[src/rtl/inverse_seq.sv]
// -----------------------------------------------------------------------------
// inverse_seq
//
// Run-phase sequencer for the matrix-inverse datapath. It owns the whole
// inversion schedule, so no free-running counter is needed elsewhere:
//   1. A start pulse in IDLE moves to CLEAR.
//   2. CLEAR holds the datapath in reset for exactly one cycle.
//   3. RUN steps count 0..MAX-1, one step per enabled cycle. A stall holds
//      count, mm_rst and the state for that cycle.
//   4. DONE pulses done for one cycle, then the sequencer returns to IDLE.
//
// The mat_mult and array_mult control lines are derived from count:
//   - mm_rst rises one enabled cycle after count hits MMR0, MMR1 or MMR2.
//   - mm_mode is 0 (element-wise) for MODE_LO <= count < MODE_HI, else 1.
//
// Optional build feature, enabled by defining the macro
// INVERSE_SEQ_STALL_CNT_EN:
//   Adds stall_cycles[15:0], a saturating count of RUN cycles with stall=1.
//   It is cleared by rst and in CLEAR, and holds after DONE.
//
// Ports
//   clk           in   1      clock
//   rst           in   1      synchronous active-high reset
//   start         in   1      request one pass; sampled only in IDLE
//   stall         in   1      hold the datapath this cycle (RUN only)
//   busy          out  1      high in CLEAR, RUN and DONE
//   done          out  1      one-cycle pulse at pass completion
//   inv_rst       out  1      datapath reset
//   inv_en        out  1      datapath enable (combinational)
//   count         out  CNT_W  schedule position
//   mm_rst        out  1      mat_mult accumulator reset, registered
//   mm_mode       out  1      mat_mult mode (combinational from count)
//   stall_cycles  out  16     stall counter (only with the macro defined)
//   am_rst        out  1      array_mult reset, equal to inv_rst
// -----------------------------------------------------------------------------
module inverse_seq #(
    parameter int CNT_W   = 8,
    parameter int MAX     = 229,
    parameter int MMR0    = 28,
    parameter int MMR1    = 98,
    parameter int MMR2    = 214,
    parameter int MODE_LO = 89,
    parameter int MODE_HI = 98
) (
    input  logic             clk,
    input  logic             rst,
    input  logic             start,
    input  logic             stall,
    output logic             busy,
    output logic             done,
    output logic             inv_rst,
    output logic             inv_en,
    output logic [CNT_W-1:0] count,
    output logic             mm_rst,
    output logic             mm_mode,
`ifdef INVERSE_SEQ_STALL_CNT_EN
    output logic [15:0]      stall_cycles,
`endif
    output logic             am_rst
);

    typedef enum logic [1:0] {
        S_IDLE  = 2'd0,
        S_CLEAR = 2'd1,
        S_RUN   = 2'd2,
        S_DONE  = 2'd3
    } state_t;

    localparam logic [CNT_W-1:0] L_LAST    = CNT_W'(MAX - 1);
    localparam logic [CNT_W-1:0] L_MMR0    = CNT_W'(MMR0);
    localparam logic [CNT_W-1:0] L_MMR1    = CNT_W'(MMR1);
    localparam logic [CNT_W-1:0] L_MMR2    = CNT_W'(MMR2);
    localparam logic [CNT_W-1:0] L_MODE_LO = CNT_W'(MODE_LO);
    localparam logic [CNT_W-1:0] L_MODE_HI = CNT_W'(MODE_HI);

    state_t           r_state;
    state_t           w_next_state;
    logic [CNT_W-1:0] r_count;
    logic             r_mm_rst;
    logic             r_done;
    logic             r_busy;
    logic             r_inv_rst;
    logic             w_inv_en;
    logic             w_mm_hit;
    logic             w_last;

    assign w_mm_hit = (r_count == L_MMR0) | (r_count == L_MMR1) | (r_count == L_MMR2);
    assign w_last   = (r_count == L_LAST);

    // -------------------------------------------------------------------------
    // State register, plus the registered outputs. done, busy and inv_rst are
    // decoded from the next state so they line up with the state they describe.
    // -------------------------------------------------------------------------
    // NOTE: sequential state uses non-blocking assignments so every flop
    // samples the pre-edge values, independent of statement order.
    always_ff @(posedge clk) begin
        if (rst) begin
            r_state   <= S_IDLE;
            r_count   <= '0;
            r_mm_rst  <= 1'b0;
            r_done    <= 1'b0;
            r_busy    <= 1'b0;
            r_inv_rst <= 1'b1;
        end else begin
            r_state   <= w_next_state;
            r_done    <= (w_next_state == S_DONE);
            r_busy    <= (w_next_state != S_IDLE);
            r_inv_rst <= (w_next_state == S_CLEAR);

            case (r_state)
                S_IDLE: begin
                    // Entering CLEAR: present count=0 and mm_rst=0 during it.
                    if (start) begin
                        r_count  <= '0;
                        r_mm_rst <= 1'b0;
                    end
                end
                S_CLEAR: begin
                    r_count  <= '0;
                    r_mm_rst <= 1'b0;
                end
                S_RUN: begin
                    // A stalled cycle leaves count and mm_rst untouched.
                    if (w_inv_en) begin
                        r_mm_rst <= w_mm_hit;
                        r_count  <= w_last ? '0 : r_count + CNT_W'(1);
                    end
                end
                S_DONE: begin
                    r_mm_rst <= 1'b0;
                end
                default: begin
                end
            endcase
        end
    end

    // -------------------------------------------------------------------------
    // Next-state logic
    // -------------------------------------------------------------------------
    // NOTE: the default assignment first means every path drives
    // w_next_state, so no latch is inferred.
    always_comb begin
        w_next_state = r_state;
        case (r_state)
            S_IDLE:  if (start) w_next_state = S_CLEAR;
            S_CLEAR: w_next_state = S_RUN;
            S_RUN:   if (w_inv_en && w_last) w_next_state = S_DONE;
            S_DONE:  w_next_state = S_IDLE;
            default: w_next_state = S_IDLE;
        endcase
    end

    // -------------------------------------------------------------------------
    // Combinational outputs
    // -------------------------------------------------------------------------
    always_comb begin
        w_inv_en = (r_state == S_RUN) && !stall;
        mm_mode  = !((r_count >= L_MODE_LO) && (r_count < L_MODE_HI));
    end

`ifdef INVERSE_SEQ_STALL_CNT_EN
    logic [15:0] r_stall_cycles;

    // Saturating counter: it stays at 16'hFFFF instead of wrapping to zero.
    always_ff @(posedge clk) begin
        if (rst || (r_state == S_CLEAR)) begin
            r_stall_cycles <= '0;
        end else if ((r_state == S_RUN) && stall && (r_stall_cycles != 16'hFFFF)) begin
            r_stall_cycles <= r_stall_cycles + 16'd1;
        end
    end

    assign stall_cycles = r_stall_cycles;
`endif

    assign busy    = r_busy;
    assign done    = r_done;
    assign inv_rst = r_inv_rst;
    assign am_rst  = r_inv_rst;
    assign inv_en  = w_inv_en;
    assign count   = r_count;
    assign mm_rst  = r_mm_rst;

endmodule

[config.mk]
export PLATFORM = asap7
export DESIGN_NAME = inverse_seq
export DESIGN_NICKNAME = d
export VERILOG_FILES = /design/src/rtl/inverse_seq.sv
export SDC_FILE = /design/constraint.sdc
export NUM_CORES = 1
export LEC_CHECK = 0
export BUFFER_PORTS_ARGS = -buffer_cell BUFx2_ASAP7_75t_R
export CAP_MARGIN = 15
export CELL_PAD_IN_SITES_DETAIL_PLACEMENT = 1
export CELL_PAD_IN_SITES_GLOBAL_PLACEMENT = 2
export CORE_MARGIN = 3
export CORE_UTILIZATION = 38
export CORNER = BC
export CTS_BUF_LIST = BUFx4_ASAP7_75t_R
export DETAILED_ROUTE_END_ITERATION = 16
export GPL_ROUTABILITY_DRIVEN = 1
export GPL_TIMING_DRIVEN = 0
export PLACE_DENSITY_LB_ADDON = 0.1
export SETUP_SLACK_MARGIN = 50.0
export SLEW_MARGIN = 20
export SYNTH_ARGS = -nofsm -noshare
export SYNTH_HDL_FRONTEND = slang
export SYNTH_SLANG_ARGS = --single-unit
export TNS_END_PERCENT = 5
[constraint.sdc]
# times in ps, capacitances in fF
create_clock -name clk -period 490 [get_ports clk]
set_input_delay 24.5 -clock clk [delete_from_list [all_inputs] [get_ports clk]]
set_output_delay 24.5 -clock clk [all_outputs]
set_load 1 [all_outputs]
# Word-level counts from Yosys, hierarchy flattened
# Index checks and enable logic that the tools add are counted.
# totals
inputBits	4
output_inout_bits	15
ff_bits	14
wordCells	43
# classes
add_sub_neg	1
n_reduce_logical	11
eq_ne	11
muxes	10
n_lt_le_gt_ge	2
n_bitwise	2
# ops
operator	n
$mux W8	3
$pmux W8 S3	1
$eq A8 B8 Y1 const B	2
$add A8 B1 Y8 const B	1
$eq A8 B5 Y1 const B	1
$eq A8 B7 Y1 const B	1
$ge A8 B7 Y1 const B	1
$lt A8 B7 Y1 const B	1
$pmux W2 S4	1
$eq A2 B2 Y1 const B	3
$eq A2 B1 Y1 const B	2
$mux W2	2
$ne A2 B2 Y1 const B	2
$logic_and A1 B1 Y1	3
$pmux W1 S3	1
$reduce_and A3 Y1	1
$reduce_bool A3 Y1	1
$logic_not A1 Y1	2
$logic_not A2 Y1	1
$mux W1	2
$or A1 B1 Y1	2
$reduce_and A2 Y1	1
$reduce_bool A2 Y1	1
$reduce_or A2 Y1	1

# Logic depth before layout (Yosys ltp)
# Gate-level depths: netlist of the first run.
# logic_depth
depth_word	6
ltp_mapped	6
mapped_depth_nobuf	6

# Least setup slack after synthesis of the first run
# No wires, ideal clock.
# synth_path
kind	register to register
start	register r_state[0]
end	register r_count[5], in the netlist count[5]
t_arrival_ps	154.9
t_required_ps	475.1
path_stages_with_launch	7
path_buffers	0
path_slack_ps	320.1
setup_ps	14.9
period_less_slack_ps	169.9
cell_sequence	DFFHQNx1 > INVx4 > OR3x2 > INVx5 > OA211x2 > XNOR2x2 > AND2x4
# synth_via
elab_chain_cells	4
elab_cells_between_ends	9
cone_classes	eq/ne: 4; mux: 1; reduce/logical: 4
# synth_lines
element	line	source
from (decl)	76	state_t r_state;
from (signal assigned)	105	r_state <= w_next_state;
$eq A2 B2 Y1	158	w_inv_en = (r_state == S_RUN) && !stall;
$logic_and A1 B1 Y1	158	
named net inv_en	52	output logic inv_en,
$ne A2 B2 Y1 (no line)	n/a	
$reduce_and A3 Y1 (no line)	n/a	
to (signal assigned)	126	r_count <= w_last ? '0 : r_count + CNT_W'(1);
to (decl)	78	logic [CNT_W-1:0] r_count;
# The timed path passes the listed nets, and every way through them passes these cells.
# A chain may end at the register's enable or synchronous reset.

# Worst setup path in the final report of the first run
# layout_path
start	register r_count[4], in the netlist count[4]
end	output port mm_mode
# layout_via
elab_chain_cells	3
elab_cells_between_ends	4
cone_classes	order compare: 2; reduce/logical: 2
# layout_lines
element	line	source
$ge A8 B7 Y1 or $lt A8 B7 Y1 (tied branches)	159	mm_mode = !((r_count >= L_MODE_LO) && (r_count < L_MODE_HI));
$logic_and A1 B1 Y1 (*)	159	
$logic_not A1 Y1 (*)	159	
to (decl)	55	output logic mm_mode,
# Every way passes the cells marked *; elsewhere a longest branch is shown, timed or not.

==> impl_metrics.yaml, run 1 <==
outcome:
  status: "finished clean"
setup_path:
  rr_endpoint: "count[2]"
  cp_slowest_cell: "DFFHQNx1"
  r2r_slack_ps: 317
  worst_setup_path_start_kind: "flop"
  cp_slowest_stage_delay_ps: 54
  worstSetupPathType: "reg2out"
  cp.required_ps: 466
  cp_top_family: "flip-flops"
  r2r_cells: 6
  path_cells: "INVx1 > OR5x1 > AO21x1 > BUFx2"
  arrival_ps: 176
  worst_setup_path_end_kind: "primary output"
  regToRegStartpoint: "r_state[0]"
  crit_buf_inv: 2
  crit_fanout: 7
timing:
  slew_violations: 0
  fmax_mhz: 4990
  finalSetupViolCount: 0
  fin_crit_sh: 0.409
  fin_crit_ps: 200
  setup_ws_ps: 290
  rsz0062_at_grt: "no"
  hold_violations: 0
  worst_pin_slew_ps: 47.0
  slew_headroom: 0.853
  fin_skew_ps: 2.32
  tns_ps: 0
clock_tree:
  cts.repair.resized: 0
  clockRootBuffer: "BUFx4"
  cts_buffers: 3
  clkTransAtPathRegs_ps: 15
  ctsHoldBuffers: 0
  tritoncts: "built"
  cts_sinks: 14
  post-cts-setup-buffers: 0
  h-tree-depth: 1
  clk_latency_ps: 38
  clock_path_buffers: 2
cells_and_area:
  drive_gt1_frac: 0.442
  antenna-diode-count: 0
  area_growth_pct: 23.9
  design_area_um2: 14.1
  final_nets: 118
  stdcell_count: 151
drt:
  detail-route-antenna-nets: 0
  vias_per_cell: 5.79
  drcViolationCount: 0
  drt_pre_antenna_iters: 2
  wl_per_cell_um: 1.79
  drt_iter0_drc: 16
  vias: 875
  totalWireLength_um: 271
power:
  power_density_nw_per_um2: 6490
  pwr-share-clk: 0.335
  p_seq_frac: 0.511
  power_mw: 0.0912
  cellInternalPower_mw: 0.0671
  power_leakage_nw: 8.79
  swShare: 0.264
  power.share.combinational: 0.153
  switching_power_mw: 0.0241
  peakVddDrop_mv: 1.97
placement:
  portBuffers: 17
  placed_area_um2: 13.7
  dp.cells: 147
  dpl.hpwl_um: 219
  dp_slack_ps: 313
  gp_congestion: 0.455
synth:
  syn_nets: 96
  yosysSeqAreaShare: 0.360
  yosys_warnings: 1
  synth.cell_area_um2: 11.3
  synth-seq-cells: 14
  synth_cells: 92
  synth.distinct_cells: 28
  avgSynthCellArea_um2: 0.123
global_route:
  grt_pass1_vias: 806
  grtUsageTotal: 0.0251
  grt_pass1_wl_um: 419
  overflow: 0
  grt_max_degree: 9
die:
  io_pins: 19
  row_count: 19
  die_w_um: 11.5
  die_h_um: 11.5
  dieArea_um2: 131
  core-area_um2: 27.7
  start_util: 0.409
min_path:
  whs_path_depth: 2
  hold_path_end: "mm_rst"
  holdCritStartpoint: "rst"
  min_path_type: "in2reg"
run:
  drv_cap: 0
-- state kept, by name, summed over array words and instances, names as in the netlist --
name / count
count: 8
r_state: 2
am_rst: 1
busy: 1
done: 1
mm_rst: 1
-- layer usage --
metal	vias to the layer above	wire length (um)	track usage
M5	0	18	0.0141
M3	57	116	0.0427
M1	354	-	-
M2	450	108	0.0552
M4	14	27	0.0116
M7	-	0	0
M6	0	0	0
-- layout by cell type, fill, tap and decap left out, drive strengths merged, types with 4 or more instances in the layout --
| cell type | n |
|---|---|
| OA21 | 4 |
| INV | 18 |
| BUF | 22 |
| AND3 | 4 |
| AOI21 | 4 |
| XNOR2 | 4 |
| NAND2 | 5 |
| OR3 | 7 |
| DFFHQN | 14 |
| OR4 | 6 |
| AND2 | 5 |
| AO21 | 6 |
-- cells in the mapped netlist --
cell	instances	area (um^2)
DFFHQNx1	14	4.08
OA211x2	3	0.350
NAND2x1	5	0.437
BUFx2	2	0.146
AND2x2	4	0.350
INVx2	4	0.233
NOR2x1	2	0.175
INVx1	11	0.481
XNOR2x1	1	0.175
OR3x4	1	0.131
OR2x2	2	0.175
OAI21x1	1	0.117
AOI21x1	4	0.467
AND3x2	1	0.102
OR5x1	2	0.233
OA21x2	4	0.408
INVx4	1	0.0875
AND2x4	1	0.146
AOI211x1	1	0.175
AND4x1	2	0.204
XNOR2x2	3	0.481
OR4x1	6	0.612
OA22x2	1	0.146
INVx5	1	0.102
AND3x1	3	0.262
OR3x1	5	0.437
AO21x1	6	0.525
OR3x2	1	0.102
-- worst max path at each step --
stage / startpoint / to / slack, ps / cells after the start
floorplan: r_state[0] / count[5] / 320 / 6
global placement: r_state[0] / count[2] / 312 / 6
detailed placement: r_state[0] / count[5] / 313 / 6
CTS: count[4] / mm_mode / 290 / 4
global route: count[4] / mm_mode / 283 / 4
finish: count[4] / mm_mode / 290 / 4
-- power by group through the flow --
stage	Clock [mW]	Sequential [mW]	Combinational (mW)
after detailed placement	0	0.0480	0.0142
after global routing	0.0322	0.0467	0.0148
after CTS	0.0307	0.0467	0.0143
after floorplan	0	0.0478	0.0110
final	0.0306	0.0466	0.0140
after global placement	0	0.0480	0.0141
-- kinds of logic after synthesis --
logic type | Yosys count | share of synthesized area
xor gates and xnor gates | 4 | 0.0578
AOI/OAI and AO/OA | 20 | 0.193
buffers and inverters | 19 | 0.0925
DFF | 14 | 0.360
and+or+nand+nor | 35 | 0.297
-- through the flow --
stage	util	hold slack, ps
final	0.507	2.50
after global routing	0.507	2.80
after CTS	0.507	2.69
after detailed placement	0.494	43.2
after global placement	0.494	42.9
after floorplan	-	40.1
-- cell type report --
class / instances / area [um^2]
fillers: 221 / 13.6
clock inverters: 1 / 0.0583
well taps: 38 / 1.11
flip-flops and latches: 14 / 4.08
clock buffers: 3 / 0.306
inverters: 17 / 0.904
repair buffers: 17 / 1.24
plain buffers: 2 / 0.146
multi-input cells: 59 / 6.21
Power figures use the tool's default switching activity.
==> inputs of run 2 (changes only) <==
--- a/config.mk
+++ b/config.mk
@@ -10,7 +10,7 @@
 export CELL_PAD_IN_SITES_DETAIL_PLACEMENT = 1
 export CELL_PAD_IN_SITES_GLOBAL_PLACEMENT = 2
 export CORE_MARGIN = 3
-export CORE_UTILIZATION = 38
+export CORE_UTILIZATION = 35
 export CORNER = BC
 export CTS_BUF_LIST = BUFx4_ASAP7_75t_R
 export DETAILED_ROUTE_END_ITERATION = 16
==> constraint.sdc (replaced) <==
# times in ps, capacitances in fF
create_clock -name clk -period 190 [get_ports clk]
set_input_delay 9.5 -clock clk [delete_from_list [all_inputs] [get_ports clk]]
set_output_delay 9.5 -clock clk [all_outputs]
set_load 1 [all_outputs]
==> run 2 against run 1 <==
  * Sequential power rose to 2.6 times the previous value
  * Critical endpoint is now mm_rst
  * Combinational power rose to 3.0 times the previous value
  * Core utilization up 0.99 points
  * Die area up 4.0%
  * Clock power rose to 2.6 times the previous value
  * Worst hold slack worse by 0.51 ps
  * Global-route usage down 0.053 points
  * Power rose to 2.7 times the previous value
  * Sequential cell count unchanged
  * Final area up 12%
  * Clock skew down 0.78 ps
==> impl_metrics.yaml, run 2 (synthesis results as in run 1) <==
drt:
  drcViolationCount: 0
  detail-route-antenna-nets: 0
  drt_pre_antenna_iters: 2
  vias: 940
  totalWireLength_um: 283
  drt_iter0_drc: 5
  vias_per_cell: 5.56
  wl_per_cell_um: 1.67
timing:
  fin_skew_ps: 1.54
  fin_crit_sh: 0.882
  fin_crit_ps: 168
  hold_violations: 0
  finalSetupViolCount: 0
  tns_ps: 0
  slew_violations: 0
  worst_pin_slew_ps: 40.9
  rsz0062_at_grt: "yes"
  slew_headroom: 0.872
  fmax_mhz: 5970
placement:
  portBuffers: 17
  placed_area_um2: 13.8
  dp.cells: 149
  gp_congestion: 0.461
  dpl.hpwl_um: 219
clock_tree:
  cts_sinks: 14
  clk_latency_ps: 37
  clockRootBuffer: "BUFx4"
  h-tree-depth: 1
  clkTransAtPathRegs_ps: 14
  clock_path_buffers: 2
  tritoncts: "built"
  cts_buffers: 3
die:
  start_util: 0.374
  die_w_um: 11.7
  dieArea_um2: 137
  core-area_um2: 30.3
  die_h_um: 11.7
  row_count: 20
  io_pins: 19
global_route:
  grt_max_degree: 9
  grt_pass1_wl_um: 430
  overflow: 0
  grt_pass1_vias: 869
  grtUsageTotal: 0.0246
setup_path:
  arrival_ps: 198
  r2r_slack_ps: 22
  worstSetupPathType: "reg2reg"
  crit_fanout: 6
  worst_setup_path_end_kind: "flop"
  worst_setup_path_start_kind: "flop"
  cp.required_ps: 221
cells_and_area:
  layout_common_cells: "BUFx2 (21), BUFx3 (13), INVx1 (10)"
  largest_register_ffs: 8
  drive_gt1_frac: 0.574
  layout_commonest_cell: "BUFx2"
  final_nets: 134
  area_growth_pct: 38.3
  antenna-diode-count: 0
  stdcell_count: 169
  fill_cells: 226
  fin_util: 0.517
  design_area_um2: 15.7
outcome:
  status: "finished clean"
power:
  power_mw: 0.242
  peakVddDrop_mv: 6.54
  power_leakage_nw: 11.2
  power_density_nw_per_um2: 15400
min_path:
  min_path_type: "in2reg"
run:
  drv_cap: 0
## run 2: changes by cell type in the layout (fill, tap and decap cells not counted)
cell,delta
INVx2,-1
DFFHQNx2,+7
BUFx3,+13
INVx3,+2
BUFx2,+2
DFFHQNx1,-7
INVx1,-1
BUFx6f,+1
## run 2: metal layers
layer  global-route usage  wire (um)  vias to the layer above
M7                      0          0                        -
M6                      0          0                        0
M5                 0.0147         20                        0
M4                 0.0125         25                       18
M3                 0.0437        125                       55
M2                 0.0504        111                      481
M1                      -          -                      386
## run 2: through the flow
stage               worst slack [ps]  hold slack (ps)
floorplan                       23.2             25.1
global route                    17.7             2.02
finish                          22.4             1.99
global placement                16.2             27.9
CTS                             19.4             1.74
detailed placement              16.5             28.0
## run 2: timing repair
item,CTS,global route
setup buffers,4,9
cloned,0,0
hold endpoints to repair,6,0
hold buffers,3,0
setup endpoints to repair,14,13
pin swaps,3,4
resized for setup,7,5
## run 2: cell type report
type	count	area, um^2	share of cell area
clock inverter	1	0.0583	0.00372
inverter	17	0.948	0.0604
multi-input combinational	59	6.21	0.396
buffer	2	0.146	0.00929
timing repair buffer	33	2.67	0.170
sequential	14	4.18	0.267
tap	40	1.17	0.0743
clock buffer	3	0.306	0.0195
## run 2: worst max-delay path, cell delays in order, from the launching register on
cell and delay [ps]:
DFFHQNx2 50, BUFx3 17, INVx2 8, OR4x1 26, OR5x1 32, AO21x1 18
AOI21x1 9
## run 2: worst paths after layout
| check | endpoint | depth (start not counted) | from |
|---|---|---|---|
| worst min-delay path | am_rst | 3 | start |
| worst min register to register | mm_rst | 2 | mm_rst |
| worst max-delay path | mm_rst | 6 | count[0] |
| worst max register to register | mm_rst | 6 | count[0] |
## run 2: power breakdown
part	switching, mW	internal, mW
clock	0.0397	0.0395
combinational	0.0197	0.0224
sequential	0.00426	0.116
